[src/rtl/mux2_stream_arbiter_if.sv]
// Handshake bundle for the two-source packet arbiter: two valid/ready sources,
// the mux select and the registered output beat.
interface mux2_stream_arbiter_if #(
  parameter int unsigned DATA_W = 8
);
  logic              a0_valid;
  logic [DATA_W-1:0] a0_data;
  logic              a0_last;
  logic              a0_ready;
  logic              a1_valid;
  logic [DATA_W-1:0] a1_data;
  logic              a1_last;
  logic              a1_ready;
  logic              sel;
  logic              out_valid;
  logic [DATA_W-1:0] out_data;
  logic              out_last;
  logic              out_ready;

  // Arbiter side.
  modport slave (
    input  a0_valid, a0_data, a0_last,
    input  a1_valid, a1_data, a1_last,
    input  out_ready,
    output a0_ready, a1_ready, sel,
    output out_valid, out_data, out_last
  );

  // Source/sink side.
  modport master (
    output a0_valid, a0_data, a0_last,
    output a1_valid, a1_data, a1_last,
    output out_ready,
    input  a0_ready, a1_ready, sel,
    input  out_valid, out_data, out_last
  );
endinterface

[src/rtl/mux2_stream_arbiter.sv]
// Packet-aware round-robin arbiter for two valid/ready sources. Drives the 2:1 mux select
// and registers the granted beat; a grant is held until the packet's last beat.
module mux2_stream_arbiter #(
  parameter int unsigned DATA_W  = 8,
  parameter int unsigned MAX_PKT = 16
) (
  input logic                 clk,
  input logic                 rst_n,
  mux2_stream_arbiter_if.slave bus
);

  localparam int unsigned CntW = $clog2(MAX_PKT);

  typedef enum logic [1:0] {StIdle, StLock0, StLock1} state_e;

  state_e            state_q, state_d;
  logic              prio_q, prio_d;
  logic [CntW-1:0]   cnt_q, cnt_d;
  logic              out_valid_q, out_valid_d;
  logic [DATA_W-1:0] out_data_q, out_data_d;
  logic              out_last_q, out_last_d;

  logic load_en;
  logic sel_c;
  logic a0_rdy, a1_rdy;
  logic accept;
  logic beat_last;

  assign load_en = !out_valid_q || bus.out_ready;

  always_comb begin
    state_d     = state_q;
    prio_d      = prio_q;
    cnt_d       = cnt_q;
    out_valid_d = out_valid_q;
    out_data_d  = out_data_q;
    out_last_d  = out_last_q;
    sel_c       = prio_q;
    a0_rdy      = 1'b0;
    a1_rdy      = 1'b0;

    unique case (state_q)
      StIdle: begin
        // One arbitration cycle: the grant is taken on the edge, beats flow from the next cycle.
        sel_c = prio_q;
        cnt_d = '0;
        if (bus.a0_valid && bus.a1_valid) begin
          state_d = prio_q ? StLock1 : StLock0;
        end else if (bus.a0_valid) begin
          state_d = StLock0;
        end else if (bus.a1_valid) begin
          state_d = StLock1;
        end
      end
      StLock0: begin
        sel_c  = 1'b0;
        a0_rdy = load_en;
      end
      StLock1: begin
        sel_c  = 1'b1;
        a1_rdy = load_en;
      end
      default: state_d = StIdle;
    endcase

    accept    = (a0_rdy && bus.a0_valid) || (a1_rdy && bus.a1_valid);
    // Saturated lock counter forces a release so one source cannot starve the other.
    beat_last = (sel_c ? bus.a1_last : bus.a0_last) || (cnt_q == CntW'(MAX_PKT - 1));

    if (accept) begin
      out_valid_d = 1'b1;
      out_data_d  = sel_c ? bus.a1_data : bus.a0_data;
      out_last_d  = beat_last;
      if (beat_last) begin
        state_d = StIdle;
        prio_d  = ~sel_c;
        cnt_d   = '0;
      end else begin
        cnt_d = cnt_q + 1'b1;
      end
    end else if (bus.out_ready) begin
      out_valid_d = 1'b0;
    end
  end

  always_ff @(posedge clk or negedge rst_n) begin
    if (!rst_n) begin
      state_q     <= StIdle;
      prio_q      <= 1'b0;
      cnt_q       <= '0;
      out_valid_q <= 1'b0;
      out_data_q  <= '0;
      out_last_q  <= 1'b0;
    end else begin
      state_q     <= state_d;
      prio_q      <= prio_d;
      cnt_q       <= cnt_d;
      out_valid_q <= out_valid_d;
      out_data_q  <= out_data_d;
      out_last_q  <= out_last_d;
    end
  end

  assign bus.sel       = sel_c;
  assign bus.a0_ready  = a0_rdy;
  assign bus.a1_ready  = a1_rdy;
  assign bus.out_valid = out_valid_q;
  assign bus.out_data  = out_data_q;
  assign bus.out_last  = out_last_q;

endmodule

[src/flat_wrapper.sv]
// flat-port wrapper written by rule: the top's interface ports become plain ports
module mux2_stream_arbiter_flat 
#(
  parameter int unsigned DATA_W  = 8,
  parameter int unsigned MAX_PKT = 16
)
  (clk, rst_n, bus_a0_valid, bus_a0_data, bus_a0_last, bus_a1_valid, bus_a1_data, bus_a1_last, bus_out_ready, bus_a0_ready, bus_a1_ready, bus_sel, bus_out_valid, bus_out_data, bus_out_last);
  mux2_stream_arbiter_if #(.DATA_W(DATA_W)) bus_i ();
  input logic clk;
  input logic rst_n;
  input wire logic [$bits(bus_i.a0_valid)-1:0] bus_a0_valid;
  input wire logic [$bits(bus_i.a0_data)-1:0] bus_a0_data;
  input wire logic [$bits(bus_i.a0_last)-1:0] bus_a0_last;
  input wire logic [$bits(bus_i.a1_valid)-1:0] bus_a1_valid;
  input wire logic [$bits(bus_i.a1_data)-1:0] bus_a1_data;
  input wire logic [$bits(bus_i.a1_last)-1:0] bus_a1_last;
  input wire logic [$bits(bus_i.out_ready)-1:0] bus_out_ready;
  output wire logic [$bits(bus_i.a0_ready)-1:0] bus_a0_ready;
  output wire logic [$bits(bus_i.a1_ready)-1:0] bus_a1_ready;
  output wire logic [$bits(bus_i.sel)-1:0] bus_sel;
  output wire logic [$bits(bus_i.out_valid)-1:0] bus_out_valid;
  output wire logic [$bits(bus_i.out_data)-1:0] bus_out_data;
  output wire logic [$bits(bus_i.out_last)-1:0] bus_out_last;
  assign bus_i.a0_valid = bus_a0_valid;
  assign bus_i.a0_data = bus_a0_data;
  assign bus_i.a0_last = bus_a0_last;
  assign bus_i.a1_valid = bus_a1_valid;
  assign bus_i.a1_data = bus_a1_data;
  assign bus_i.a1_last = bus_a1_last;
  assign bus_i.out_ready = bus_out_ready;
  assign bus_a0_ready = bus_i.a0_ready;
  assign bus_a1_ready = bus_i.a1_ready;
  assign bus_sel = bus_i.sel;
  assign bus_out_valid = bus_i.out_valid;
  assign bus_out_data = bus_i.out_data;
  assign bus_out_last = bus_i.out_last;
  mux2_stream_arbiter #(.DATA_W(DATA_W), .MAX_PKT(MAX_PKT)) u_core (.clk(clk), .rst_n(rst_n), .bus(bus_i));
endmodule
[config.mk]
export PLATFORM = asap7
export DESIGN_NAME = mux2_stream_arbiter_flat
export DESIGN_NICKNAME = d
export VERILOG_FILES = /design/src/rtl/mux2_stream_arbiter_if.sv /design/src/rtl/mux2_stream_arbiter.sv /design/src/flat_wrapper.sv
export SDC_FILE = /design/constraint.sdc
export NUM_CORES = 1
export LEC_CHECK = 0
export BUFFER_PORTS_ARGS = -buffer_cell BUFx2_ASAP7_75t_R
export CORE_ASPECT_RATIO = 1.25
export CORE_MARGIN = 1
export CORE_UTILIZATION = 50
export CORNER = BC
export DETAILED_ROUTE_END_ITERATION = 8
export GPL_ROUTABILITY_DRIVEN = 1
export PLACE_DENSITY = 0.8
export SLEW_MARGIN = 20
export SYNTH_ARGS = -nofsm -noshare
export SYNTH_HDL_FRONTEND = slang
export SYNTH_SLANG_ARGS = --single-unit
[constraint.sdc]
# times in ps, capacitances in fF
create_clock -name clk -period 500 [get_ports clk]
set_input_delay 50 -clock clk [delete_from_list [all_inputs] [get_ports clk]]
set_output_delay 50 -clock clk [all_outputs]
set_load 0.5 [all_outputs]
# Word level (Yosys, flattened, before mapping)
# Index checks and enable logic that the tools add are counted.
# Widths: inputs -> output; s select.
word_totals:
  reg_bits: 17
  inputBits: 23
  wordCells: 40
classes:
  n_addsub: 1
  muxes: 17
  n_eq_ne: 3
  n_reduce_logical: 12
  n_bitwise: 1
ops:
  columns: ["op", "count"]
  rows:
  - ["$mux 2", 6]
  - ["$mux 4", 3]
  - ["$mux 8", 1]
  - ["$mux 1", 5]
  - ["$add 4x1->4 const B", 1]
  - ["$eq 4x4->1 const B", 1]
  - ["$pmux 2 s2", 1]
  - ["$reduce_bool 2->1", 2]
  - ["$logic_and 1x1->1", 3]
  - ["$logic_or 1x1->1", 3]
  - ["$eq 2x1->1 const B", 1]
  - ["$eq 2x2->1 const B", 1]
  - ["$logic_not 2->1", 1]
  - ["$pmux 1 s2", 1]
  - ["$reduce_and 2->1", 1]
  - ["$reduce_or 2->1", 1]
  - ["$logic_not 1->1", 1]
  - ["$not 1->1", 1]

# Longest topological paths before layout
# Gate-level depths: netlist of run 1.
depth:
  ltp_word: 6
  depth_mapped: 6
  mapped_depth_nobuf: 6

# Worst setup path before layout of run 1
# Ideal clock, no wire load.
synth_timing:
  path_kind: "register to register"
  start: "register u_core.state_q[1]"
  end: "register u_core.cnt_q[3]"
  stages_incl_launch_ff: 7
  arrival_time_ps: 173.9
  path_slack_ps: 311.4
  n_path_buf: 1
  period_less_slack_ps: 188.6
  path_cell_list: "DFFASRHQNx1 > INVx1 > AND3x1 > OA21x2 > BUFx3 > AND5x1 > OA22x2"
synth_via:
  elab_chain_len: 6
synth_lines:
  columns: ["item", "line_no", "source"]
  rows:
  - ["start: declaration", "mux2_stream_arbiter.sv:16", "state_e state_q, state_d;"]
  - ["start signal: assignment", "mux2_stream_arbiter.sv:88", "state_q <= StIdle;"]
  - ["start signal: assignment", "mux2_stream_arbiter.sv:95", "state_q <= state_d;"]
  - ["$eq 2x2->1 or $eq 2x1->1 (tied branches)", "mux2_stream_arbiter.sv:42", "unique case (state_q)"]
  - ["$pmux 1 s2", "mux2_stream_arbiter.sv:42", null]
  - ["$mux 1", "mux2_stream_arbiter.sv:68", "beat_last = (sel_c ? bus.a1_last : bus.a0_last) || (cnt_q == CntW'(MAX_PKT - 1));"]
  - ["$logic_or 1x1->1", "mux2_stream_arbiter.sv:68", null]
  - ["$mux 4", "mux2_stream_arbiter.sv:74", "if (beat_last) begin"]
  - ["$mux 4", "mux2_stream_arbiter.sv:70", "if (accept) begin"]
  - ["end signal: assignment", "mux2_stream_arbiter.sv:97", "cnt_q <= cnt_d;"]
  - ["end: declaration", "mux2_stream_arbiter.sv:18", "logic [CntW-1:0] cnt_q, cnt_d;"]
# Several ways; a longest one is shown, not always the timed one.
# A chain may end at the register's enable or synchronous reset.

# Final worst setup path of run 1
layout_timing:
  start: "register u_core.prio_q"
  end: "output port bus_sel"
layout_via:
  elab_chain_len: 1
layout_lines:
  columns: ["item", "line_no", "source"]
  rows:
  - ["start: declaration", "mux2_stream_arbiter.sv:17", "logic prio_q, prio_d;"]
  - ["start signal: assignment", "mux2_stream_arbiter.sv:96", "prio_q <= prio_d;"]
  - ["$pmux 1 s2", "mux2_stream_arbiter.sv:42", null]
  - ["end: declaration", "flat_wrapper.sv:20", "output wire logic [$bits(bus_i.sel)-1:0] bus_sel;"]
# Every way passes these cells.

==> impl_results.md, run 1 <==
- Status: finished clean
- Fillers: 153
- Total power: around 290 uW
- Clock share of power: 0.089
- Multi-input combinational cell area: between 6 and 7 um2
- HPWL Detailed: about 220 um
- Switching Fraction: 0.375
- Ports: 36
- Crit path DAT: between 150 and 200 ps
- Reg-to-reg startpoint: u_core.state_q[1]$_DFF_PN0_
- Seq/Total Area, Yosys: 0.448
- Power per cell area: approximately 16000 nW/um2
- Most frequent cells in the layout: 39 x BUFx2, 17 x AND2x2, 17 x DFFASRHQNx1, 17 x TIEHIx1, 16 x INVx1
- CP max FO: 10
- Max Root-Sink Buffers: 2
- Fraction of layout cells with a size suffix above 1: 0.510
- Initial drt markers: 3
- Average footprint of a synthesized cell: roughly 0.14 um2
- Hold Path Class: input pin to asynchronous set/reset pin
- Hold buffers post-CTS: 0
- Row count: 21
- Library cells used by synthesis: 28
- FMAX: between 4000 and 5000 MHz
- Die Y: 7.99 um
- Post-detailed-route DRC marker count: 0
- Die area: between 50 and 60 um2
- Yosys reg bits: 17
- Max-Cap Viols: 0
- Clock buffer count from CTS: 3
- Routed Antenna Nets: 0
- Number of setup violations in the final report: 0
- FF-to-FF End: u_core.cnt_q[2]$_DFFE_PN0P_
- IO buf count: 35
- Clk root buf: BUFx2
- RSZ-0062 raised after global routing: no
- Least-Margin Pin Slew: 73.2 ps
- Worst EP required: about 450 ps
- H-Tree Depth: 1
- Final Net Count: around 180
- Vias: between 1000 and 1500
- Area delta synth->final: 31.0%
- Clk Latency, worst-skew pair: around 32 ps
- Worst-path clk slew: approximately 21 ps
- First-pass GRT wire length: about 460 um
- Total GRT Usage: 0.0666
- WL per Instance: approximately 1.4 um
- YS warnings: 1
- Ant diodes: 0
- Reg2Reg Setup Slack: approximately 300 ps
- Vias in the first global route: between 1000 and 1500
- Final period util: 0.429
- Headroom to the max-slew limit: 0.771
- Initial DRT Pass Iterations: 3
- Seq pwr share: 0.337
- CP Class: flip-flop to output pin
- Setup crit start kind: flip-flop
- Comb power frac: 0.574
- Reg2reg path depth: 5
- Register Area: between 6 and 7 um2
- Congestion Overflow GR: 0
- Die X: 6.80 um
- DRT Wirelength: 275 um
- Final RePlAce weighted congestion: 0.496
- Core area: between 20 and 30 um2
- Final hold vios: 0
- NetSw: 110 uW
- Static leakage: 0.00934 uW
- Commonest non-fill, non-tap cell in the layout: BUFx2
- Peak VDD IR: just under 0.006 V
- Final min period: 214 ps
- Final Skew: approximately 2.4 ps
- CTS Sinks: 17
- Largest net degree at the start of global routing: 18
- Vias per cell: between 5 and 6
- Post-CTS sizing: 0
- Internal: 182 uW
- Starting Density: 0.534
- Crit end category: output pin
- Syn Inst Count: 105
- Post-CTS setup buffers: 0
- Post-Syn Area: approximately 14 um2
- Final slew viol count: 0
- Fin Setup TNS: 0 ps
- CTS tree: built
-- area by class of cell --
cell class | count | area share
clock buffers | 4 | 0.0155
multi-input cells | 66 | 0.354
repair buffers | 35 | 0.135
flip-flops and latches | 17 | 0.342
tie cells | 17 | 0.0395
inverters | 18 | 0.0480
well taps | 42 | 0.0650
-- worst max-delay path by stage --
stage,startpoint,endpoint,slack (ps),cells past startpoint
floorplan,u_core.state_q[1]$_DFF_PN0_,u_core.cnt_q[3]$_DFFE_PN0P_,311,6
global placement,u_core.state_q[0]$_DFF_PN0_,u_core.cnt_q[2]$_DFFE_PN0P_,309,6
detailed placement,u_core.state_q[0]$_DFF_PN0_,u_core.cnt_q[2]$_DFFE_PN0P_,306,6
CTS,u_core.prio_q$_DFFE_PN0P_,bus_sel,285,3
global route,u_core.prio_q$_DFFE_PN0P_,bus_sel,279,3
finish,u_core.prio_q$_DFFE_PN0P_,bus_sel,286,3
-- power groups by stage --
stage | clock network [uW] | logic (uW) | registers, uW
2_1_floorplan | 0 | 141 | 95.7
3_3_place_gp | 0 | 167 | 99.3
3_5_place_dp | 0 | 168 | 100
4_1_cts | 26.5 | 169 | 98.3
5_1_grt | 28.0 | 177 | 99.4
6_report | 26.1 | 168 | 98.3
-- flip-flops by register name, summed over array words and instances, names as in the netlist --
signal / flops
u_core.cnt_q: 4
u_core.state_q: 2
u_core.bus.out_valid: 1
u_core.bus.out_data: 8
u_core.prio_q: 1
u_core.bus.out_last: 1
-- layer usage --
metal / GRT usage / vias to the layer above / part of all wire / wire length (um)
M5: 0.0419 / 2 / 0.073 / 20
M6: 0 / 0 / 0 / 0
M3: 0.127 / 81 / 0.47 / 129
M4: 0.0218 / 22 / 0.11 / 30
M2: 0.138 / 608 / 0.35 / 95
M1: - / 440 / - / -
M7: 0 / - / 0 / 0
-- worst max-delay path, cell delays in order, from the launching register on --
cell and delay, ps:
DFFASRHQNx1 62, MAJx3 45, INVx8 10, BUFx2 14
-- kinds of logic (layout without fill, tap and decap cells) --
family,after synthesis,count (layout),share of synthesized area
buffers and inverters,21,57,0.0842
AOI/OAI and AO/OA,26,26,0.207
and+or+nand+nor,39,39,0.247
other,1,17,0.00304
adders and majority gates,1,1,0.0101
DFF,17,17,0.448
-- synth_stat cells --
master	n	area [um2]
AND2x2	17	1.49
AND3x1	4	0.350
AND3x2	1	0.102
AND4x2	2	0.233
AND5x1	2	0.233
AO21x1	3	0.262
AO221x2	2	0.321
AOI211x1	1	0.175
AOI21x1	3	0.350
AOI22x1	1	0.146
BUFx2	1	0.0729
BUFx3	1	0.0875
BUFx6f	1	0.146
DFFASRHQNx1	17	6.44
INVx1	16	0.700
INVx2	1	0.0583
INVx8	1	0.146
MAJx3	1	0.146
NAND2x1	1	0.0875
NOR2x1	2	0.175
OA211x2	2	0.233
OA21x2	12	1.22
OA22x2	1	0.146
OAI21x1	1	0.117
OR2x2	1	0.0875
OR3x1	8	0.700
OR4x1	1	0.102
TIEHIx1	1	0.0437
-- through the flow --
step / instances / utilization / instance area [um2] / hold slack (ps) / setup slack, ps
after global placement: 195 / 0.688 / 18.5 / 40.5 / 309
after floorplan: 121 / - / 15.1 / 33.1 / 311
after CTS: 199 / 0.699 / 18.8 / 21.8 / 285
after detailed placement: 195 / 0.688 / 18.5 / 39.9 / 306
after global routing: 199 / 0.699 / 18.8 / 20.4 / 279
final: 199 / 0.699 / 18.8 / 21.2 / 286
No activity file was read; power rests on OpenSTA's default activity.
==> run 2, diff against run 1 <==
- CORE_UTILIZATION: 50 -> 46
- PLACE_DENSITY: 0.8 -> 0.77
- clock period: 500 -> 197 ps (I/O delays scaled with it)
==> run 2 against run 1 <==
Compared with the run above:
- register-to-register slack lost 290 ps
- clock power grew to 2.5 times the previous value
- worst setup slack lost 280 ps
- critical path depth rose by 3
- hold slack lost 19 ps
- sequential share of layout area decreased by 0.95 points
- die area increased by 6.3%
- combinational power grew to 2.7 times the previous value
- sequential power increased by 150%
- sequential cell count did not move
- clock skew down 0.22 ps
- critical path type is now flip-flop to flip-flop
- largest cell class unchanged
==> impl_results.md, run 2 (same netlist as run 1, synthesis figures left out) <==
- DRT Wirelength: 278 um (was 275 um)
- FF-to-FF End: u_core.cnt_q[1]$_DFFE_PN0P_ (was u_core.cnt_q[2]$_DFFE_PN0P_)
- Post-detailed-route DRC marker count: 0 (unchanged)
- Clk root buf: BUFx2 (unchanged)
- Clk Latency, worst-skew pair: 32 ps (about the same)
- Reg-to-reg startpoint: u_core.state_q[0]$_DFF_PN0_ (was u_core.state_q[1]$_DFF_PN0_)
- Setup crit start kind: flip-flop (unchanged)
- Final Net Count: 186 (was 181)
- Max-Cap Viols: 0 (unchanged)
- Area delta synth->final: 34.8% (was 31.0%)
- CP endpoint: u_core.cnt_q[1]$_DFFE_PN0P_ (was bus_sel)
- Initial DRT Pass Iterations: 3 (unchanged)
- Cells along the critical path: INVx2, MAJx3, INVx8, AOI22x1, AND3x2, AO221x2 (was MAJx3, INVx8, BUFx2)
- Post-Route Utilization: 0.657 (was 0.699)
- Core area: 29.5 um2 (was 26.9 um2)
- Ports: 36 (unchanged)
- Total GRT Usage: 0.0630 (was 0.0666)
- CP max FO: 10 (unchanged)
- Clock buffer count from CTS: 3 (unchanged)
- FMAX: between 5000 and 6000 MHz
- Vias: 1132 (was 1153)
- Commonest non-fill, non-tap cell in the layout: BUFx2 (unchanged)
- Crit path DAT: 211 ps (was 164 ps)
- Final hold vios: 0 (unchanged)
- First-pass GRT wire length: 467 um (was 463 um)
- Row count: 22 (was 21)
- WL per Instance: 1.35 um (was 1.38 um)
- Die area: 57.8 um2 (was 54.3 um2)
- Initial drt markers: 42 (was 3)
- Fraction of layout cells with a size suffix above 1: 0.525 (was 0.510)
- Static leakage: 0.00979 uW (was 0.00934 uW)
- Detail Route M3 WL: 124 um (was 129 um)
- Hold Path Class: input pin to asynchronous set/reset pin (unchanged)
- DRT M2 WL: 107 um (was 95 um)
- Uppermost layer routed: M5
- Most frequent cells in the layout: 40 x BUFx2, 17 x AND2x2, 17 x DFFASRHQNx1, 17 x TIEHIx1, 16 x INVx1 (was 39 x BUFx2, 17 x AND2x2, 17 x DFFASRHQNx1, 17 x TIEHIx1, 16 x INVx1)
- Die Y: 8.25 um (was 7.99 um)
- Reg2Reg Setup Slack: 6 ps (was 300 ps)
- Least-Margin Pin Slew: 54.0 ps (was 73.2 ps)
- Final RePlAce weighted congestion: 0.502 (was 0.496)
- RSZ-0062 raised after global routing: no (unchanged)
- CTS Sinks: 17 (unchanged)
- Final period util: 0.970
- Setup crit start: u_core.state_q[0]$_DFF_PN0_ (was u_core.prio_q$_DFFE_PN0P_)
- Fin Setup TNS: 0 ps (unchanged)
- Worst EP required: 217 ps (was 450 ps)
- Starting Density: 0.487 (was 0.534)
- H-Tree Depth: 1 (unchanged)
- HPWL Detailed: 231 um (was 225 um)
- Ant diodes: 0 (unchanged)
- Vias in the first global route: 1122 (was 1151)
- CP Class: flip-flop to flip-flop (was flip-flop to output pin)
- Final Skew: 2.14 ps (was 2.36 ps)
- CTS tree: built (unchanged)
- Congestion Overflow GR: 0 (unchanged)
- Max stage delay on crit path: 52 ps (was 62 ps)
- Largest net degree at the start of global routing: 18 (unchanged)
- Headroom to the max-slew limit: 0.831 (was 0.771)
- CP max-delay cell: DFFASRHQNx1 (unchanged)
- Peak VDD IR: 0.0150 V (was 0.00580 V)
- IO buf count: 35 (unchanged)
- Final slew viol count: 0 (unchanged)
- Routed Antenna Nets: 0 (unchanged)
- Power per cell area: 39700 nW/um2 (was 15500 nW/um2)
- Crit end category: flip-flop (was output pin)
- Status: finished clean (unchanged)
- Vias per cell: 5.50 (was 5.79)
- Reg2reg path depth: 6 (was 5)
- Number of setup violations in the final report: 0 (unchanged)
- Worst-path clk slew: 21 ps (about the same)
- Max Root-Sink Buffers: 2 (unchanged)
- Max reg flops: 8 (unchanged)
- Post-CTS setup buffers: 0 (unchanged)
- Final min period: between 150 and 200 ps
- Wire length on M4: 29 um (was 30 um)
- Die X: 7 um (was 6.80 um)
run 2: cell types whose count changed in the layout (fill, tap and decap cells not counted), sizes merged:
cell and delta:
BUF +5
run 2: layer usage:
| layer | vias up | GRT usage |
|---|---|---|
| M3 | 80 | 0.118 |
| M6 | 0 | 0 |
| M7 | - | 0 |
| M1 | 450 | - |
| M5 | 0 | 0.0328 |
| M4 | 20 | 0.0208 |
| M2 | 582 | 0.139 |
run 2: worst min path at each step:
stage                     cells past startpoint  slack [ps]                                  to
after floorplan                               0           3  u_core.bus.out_data[0]$_DFFE_PN0P_
after global placement                        1          27  u_core.bus.out_data[5]$_DFFE_PN0P_
after detailed placement                      1          27  u_core.bus.out_data[5]$_DFFE_PN0P_
after CTS                                     2           3  u_core.bus.out_data[5]$_DFFE_PN0P_
after global routing                          2           1  u_core.bus.out_data[5]$_DFFE_PN0P_
final                                         2           2  u_core.bus.out_data[5]$_DFFE_PN0P_
run 2: per-stage QoR:
stage                     area, um2  instances  setup slack (ps)  hold WS [ps]  total power, uW
final                          19.4        206              5.93          2.21              770
after floorplan                15.1        121              8.43          2.80              600
after global placement         19.0        201              13.3          26.6              704
after detailed placement       19.0        201              10.6          26.6              709
after global routing           19.4        206            0.0909          1.35              802
after CTS                      19.4        206              7.34          2.63              774
run 2: final cells by class:
class | count | area (um2)
tap | 44 | 1.28
timing repair buffer | 40 | 3.03
fill | 178 | 10.1
inverter | 18 | 0.904
multi-input combinational | 66 | 6.68
tie | 17 | 0.744
clock buffer | 4 | 0.292
sequential | 17 | 6.44
run 2: critical path: cells and delay by family, from the launching register on:
| family | cells | cell delay, ps |
|---|---|---|
| buf+inv | 2 | 25 |
| fa+ha+maj | 1 | 28 |
| flops | 1 | 52 |
| simple gates | 1 | 28 |
| compound gates | 2 | 43 |
run 2: timing repair:
action | in CTS | in global routing
gates resized for setup | 0 | 0
hold buffers | 1 | 0
hold endpoints to repair | 17 | 0
run 2: report_power, final:
part	internal, uW	leakage (uW)	switching [uW]
Combinational	251	0.00764	210
Sequential	208	0.00197	35.6
Clock	27.1	0.000174	38.9
Total	486	0.00979	284
==> run 3, diff against run 2 <==
- CORE_UTILIZATION: 46 -> 50
- MAX_ROUTING_LAYER: default -> M5
- PLACE_DENSITY: 0.77 -> 0.8
- clock period: 197 -> 217 ps (I/O delays scaled with it)
==> run 3 against run 2 <==
Compared with the run above:
- sequential power fell by 9.4%
- sequential cell count did not move
- critical path depth did not move
- register-to-register slack improved by 11 ps
- final area fell by 0.68%
- largest power group unchanged
- clock skew rose by 0.52 ps
- global-route usage rose by 2.4 points
- largest cell class unchanged
- combinational power fell by 13%
- worst setup slack improved by 11 ps
==> impl_results.md, run 3 (same netlist as run 1, synthesis figures left out) <==
- Static leakage: 0.00973 uW (was 0.00979 uW)
- Reg2Reg Setup Slack: 17 ps (was 6 ps)
- Placed inst area: 18.7 um2 (was 19.0 um2)
- FMAX: 5010 MHz (was 5230 MHz)
- Post-detailed-route DRC marker count: 0 (unchanged)
- Setup crit start kind: flip-flop (unchanged)
- Worst EP required: 238 ps (was 217 ps)
- Clock buffer count from CTS: 3 (unchanged)
- Clk root buf: BUFx2 (unchanged)
- Worst-path clk slew: 21 ps (about the same)
- Max-Cap Viols: 0 (unchanged)
- Largest net degree at the start of global routing: 18 (unchanged)
- Routed Antenna Nets: 0 (unchanged)
- First-pass GRT wire length: 463 um (was 467 um)
- Least-Margin Pin Slew: 52.4 ps (was 54.0 ps)
- Total GRT Usage: 0.0869 (was 0.0630)
- Final RePlAce weighted congestion: 0.560 (was 0.502)
- Ant diodes: 0 (unchanged)
- Core area: 26.9 um2 (was 29.5 um2)
- Commonest non-fill, non-tap cell in the layout: BUFx2 (unchanged)
- Hold Path Class: input pin to asynchronous set/reset pin (unchanged)
- Area delta synth->final: 33.9% (was 34.8%)
- Post-CTS sizing: 0 (unchanged)
- Final hold vios: 0 (unchanged)
- FF-to-FF End: u_core.cnt_q[3]$_DFFE_PN0P_ (was u_core.cnt_q[1]$_DFFE_PN0P_)
- Max Root-Sink Buffers: 2 (unchanged)
- Vias per cell: 5.66 (was 5.50)
- Row count: 21 (was 22)
- H-Tree Depth: 1 (unchanged)
- Fillers: 142 (was 178)
- Starting Density: 0.534 (was 0.487)
- Setup slack after placement: 21.7 ps (was 10.6 ps)
- CP endpoint: u_core.cnt_q[3]$_DFFE_PN0P_ (was u_core.cnt_q[1]$_DFFE_PN0P_)
- Final instance area: 19.2 um2 (was 19.4 um2)
- Worst setup margin: 17.3 ps (was 5.93 ps)
- Ports: 36 (unchanged)
- Most frequent cells in the layout: 39 x BUFx2, 17 x AND2x2, 17 x DFFASRHQNx1, 17 x TIEHIx1, 16 x INVx1 (was 40 x BUFx2, 17 x AND2x2, 17 x DFFASRHQNx1, 17 x TIEHIx1, 16 x INVx1)
- Final period util: 0.920 (was 0.970)
- Multi-input combinational cell area: 6.68 um2 (unchanged)
- Setup crit start: u_core.state_q[0]$_DFF_PN0_ (unchanged)
- HPWL Detailed: 232 um (was 231 um)
- CP Class: flip-flop to flip-flop (unchanged)
- Reg-to-reg startpoint: u_core.state_q[0]$_DFF_PN0_ (unchanged)
- Vias: 1144 (was 1132)
- Final Skew: 2.66 ps (was 2.14 ps)
- Die X: 6.80 um (was 7 um)
- CTS Sinks: 17 (unchanged)
- Post-CTS setup buffers: 0 (unchanged)
- Final slew viol count: 0 (unchanged)
- Congestion Overflow GR: 0 (unchanged)
- Fraction of layout cells with a size suffix above 1: 0.519 (was 0.525)
- Post-Route Utilization: 0.714 (was 0.657)
- Status: finished clean (unchanged)
- Initial DRT Pass Iterations: 2 (was 3)
- IO buf count: 35 (unchanged)
- Initial drt markers: 17 (was 42)
- Headroom to the max-slew limit: 0.836 (was 0.831)
- Vias in the first global route: 1120 (was 1122)
- Final min period: 200 ps (was 191 ps)
- Max reg flops: 8 (unchanged)
- CTS tree: built (unchanged)
- DRT Wirelength: 277 um (was 278 um)
- Die Y: 7.99 um (was 8.25 um)
- RSZ-0062 raised after global routing: no (unchanged)
- Power per cell area: 36900 nW/um2 (was 39700 nW/um2)
- Fin Setup TNS: 0 ps (unchanged)
- Reg2reg path depth: 6 (unchanged)
- Crit end category: flip-flop (unchanged)
- Number of setup violations in the final report: 0 (unchanged)
- WL per Instance: 1.37 um (was 1.35 um)
- Peak VDD IR: 0.0165 V (was 0.0150 V)
- Clk Latency, worst-skew pair: 33 ps (was 32 ps)
- Crit path DAT: 220 ps (was 211 ps)
- Final Net Count: 184 (was 186)
- Hold buffers post-CTS: 1 (unchanged)
- Register Area: 6.44 um2 (unchanged)
- Die area: 54.3 um2 (was 57.8 um2)
- CP max FO: 10 (unchanged)
run 3: power by group:
part | total, uW | switching [uW] | internal (uW)
registers | 221 | 32.5 | 189
clock network | 87.0 | 37.3 | 49.7
logic | 402 | 187 | 215
total | 710 | 257 | 453
run 3: how the worst min path moves through the flow:
stage	end	slack (ps)	depth (start not counted)
2_1_floorplan	u_core.bus.out_data[0]$_DFFE_PN0P_	5	0
3_3_place_gp	u_core.bus.out_data[2]$_DFFE_PN0P_	29	1
3_5_place_dp	u_core.bus.out_data[2]$_DFFE_PN0P_	28	1
4_1_cts	u_core.bus.out_data[5]$_DFFE_PN0P_	4	2
5_1_grt	u_core.bus.out_data[5]$_DFFE_PN0P_	3	2
6_report	u_core.bus.out_data[2]$_DFFE_PN0P_	4	2
run 3: metrics by stage:
stage | total power [uW] | std cells | hold slack, ps
final | 710 | 202 | 3.84
after global routing | 736 | 202 | 3.00
after CTS | 713 | 202 | 3.68
after detailed placement | 627 | 197 | 28.4
after global placement | 623 | 197 | 28.5
after floorplan | 545 | 121 | 4.80
run 3: cell type report:
type / instances / share of cell area
flip-flops and latches: 17 / 0.335
well taps: 42 / 0.0636
inverters: 18 / 0.0470
tie cells: 17 / 0.0386
clock buffers: 4 / 0.0235
repair buffers: 38 / 0.145
multi-input cells: 66 / 0.347
run 3: metal layers:
metal / GRT usage / up-vias / routed length (um)
M5: 0.0382 / 0 / 17
M6: - / 0 / 0
M1: - / 446 / -
M2: 0.136 / 608 / 92
M7: - / - / 0
M3: 0.131 / 69 / 137
M4: 0.0226 / 21 / 29
run 3: critical path: stages (launching register included):
cell	delay [ps]
DFFASRHQNx1	53
INVx2	18
MAJx3	34
INVx8	9
AOI22x1	22
AND5x1	33
OA22x2	18
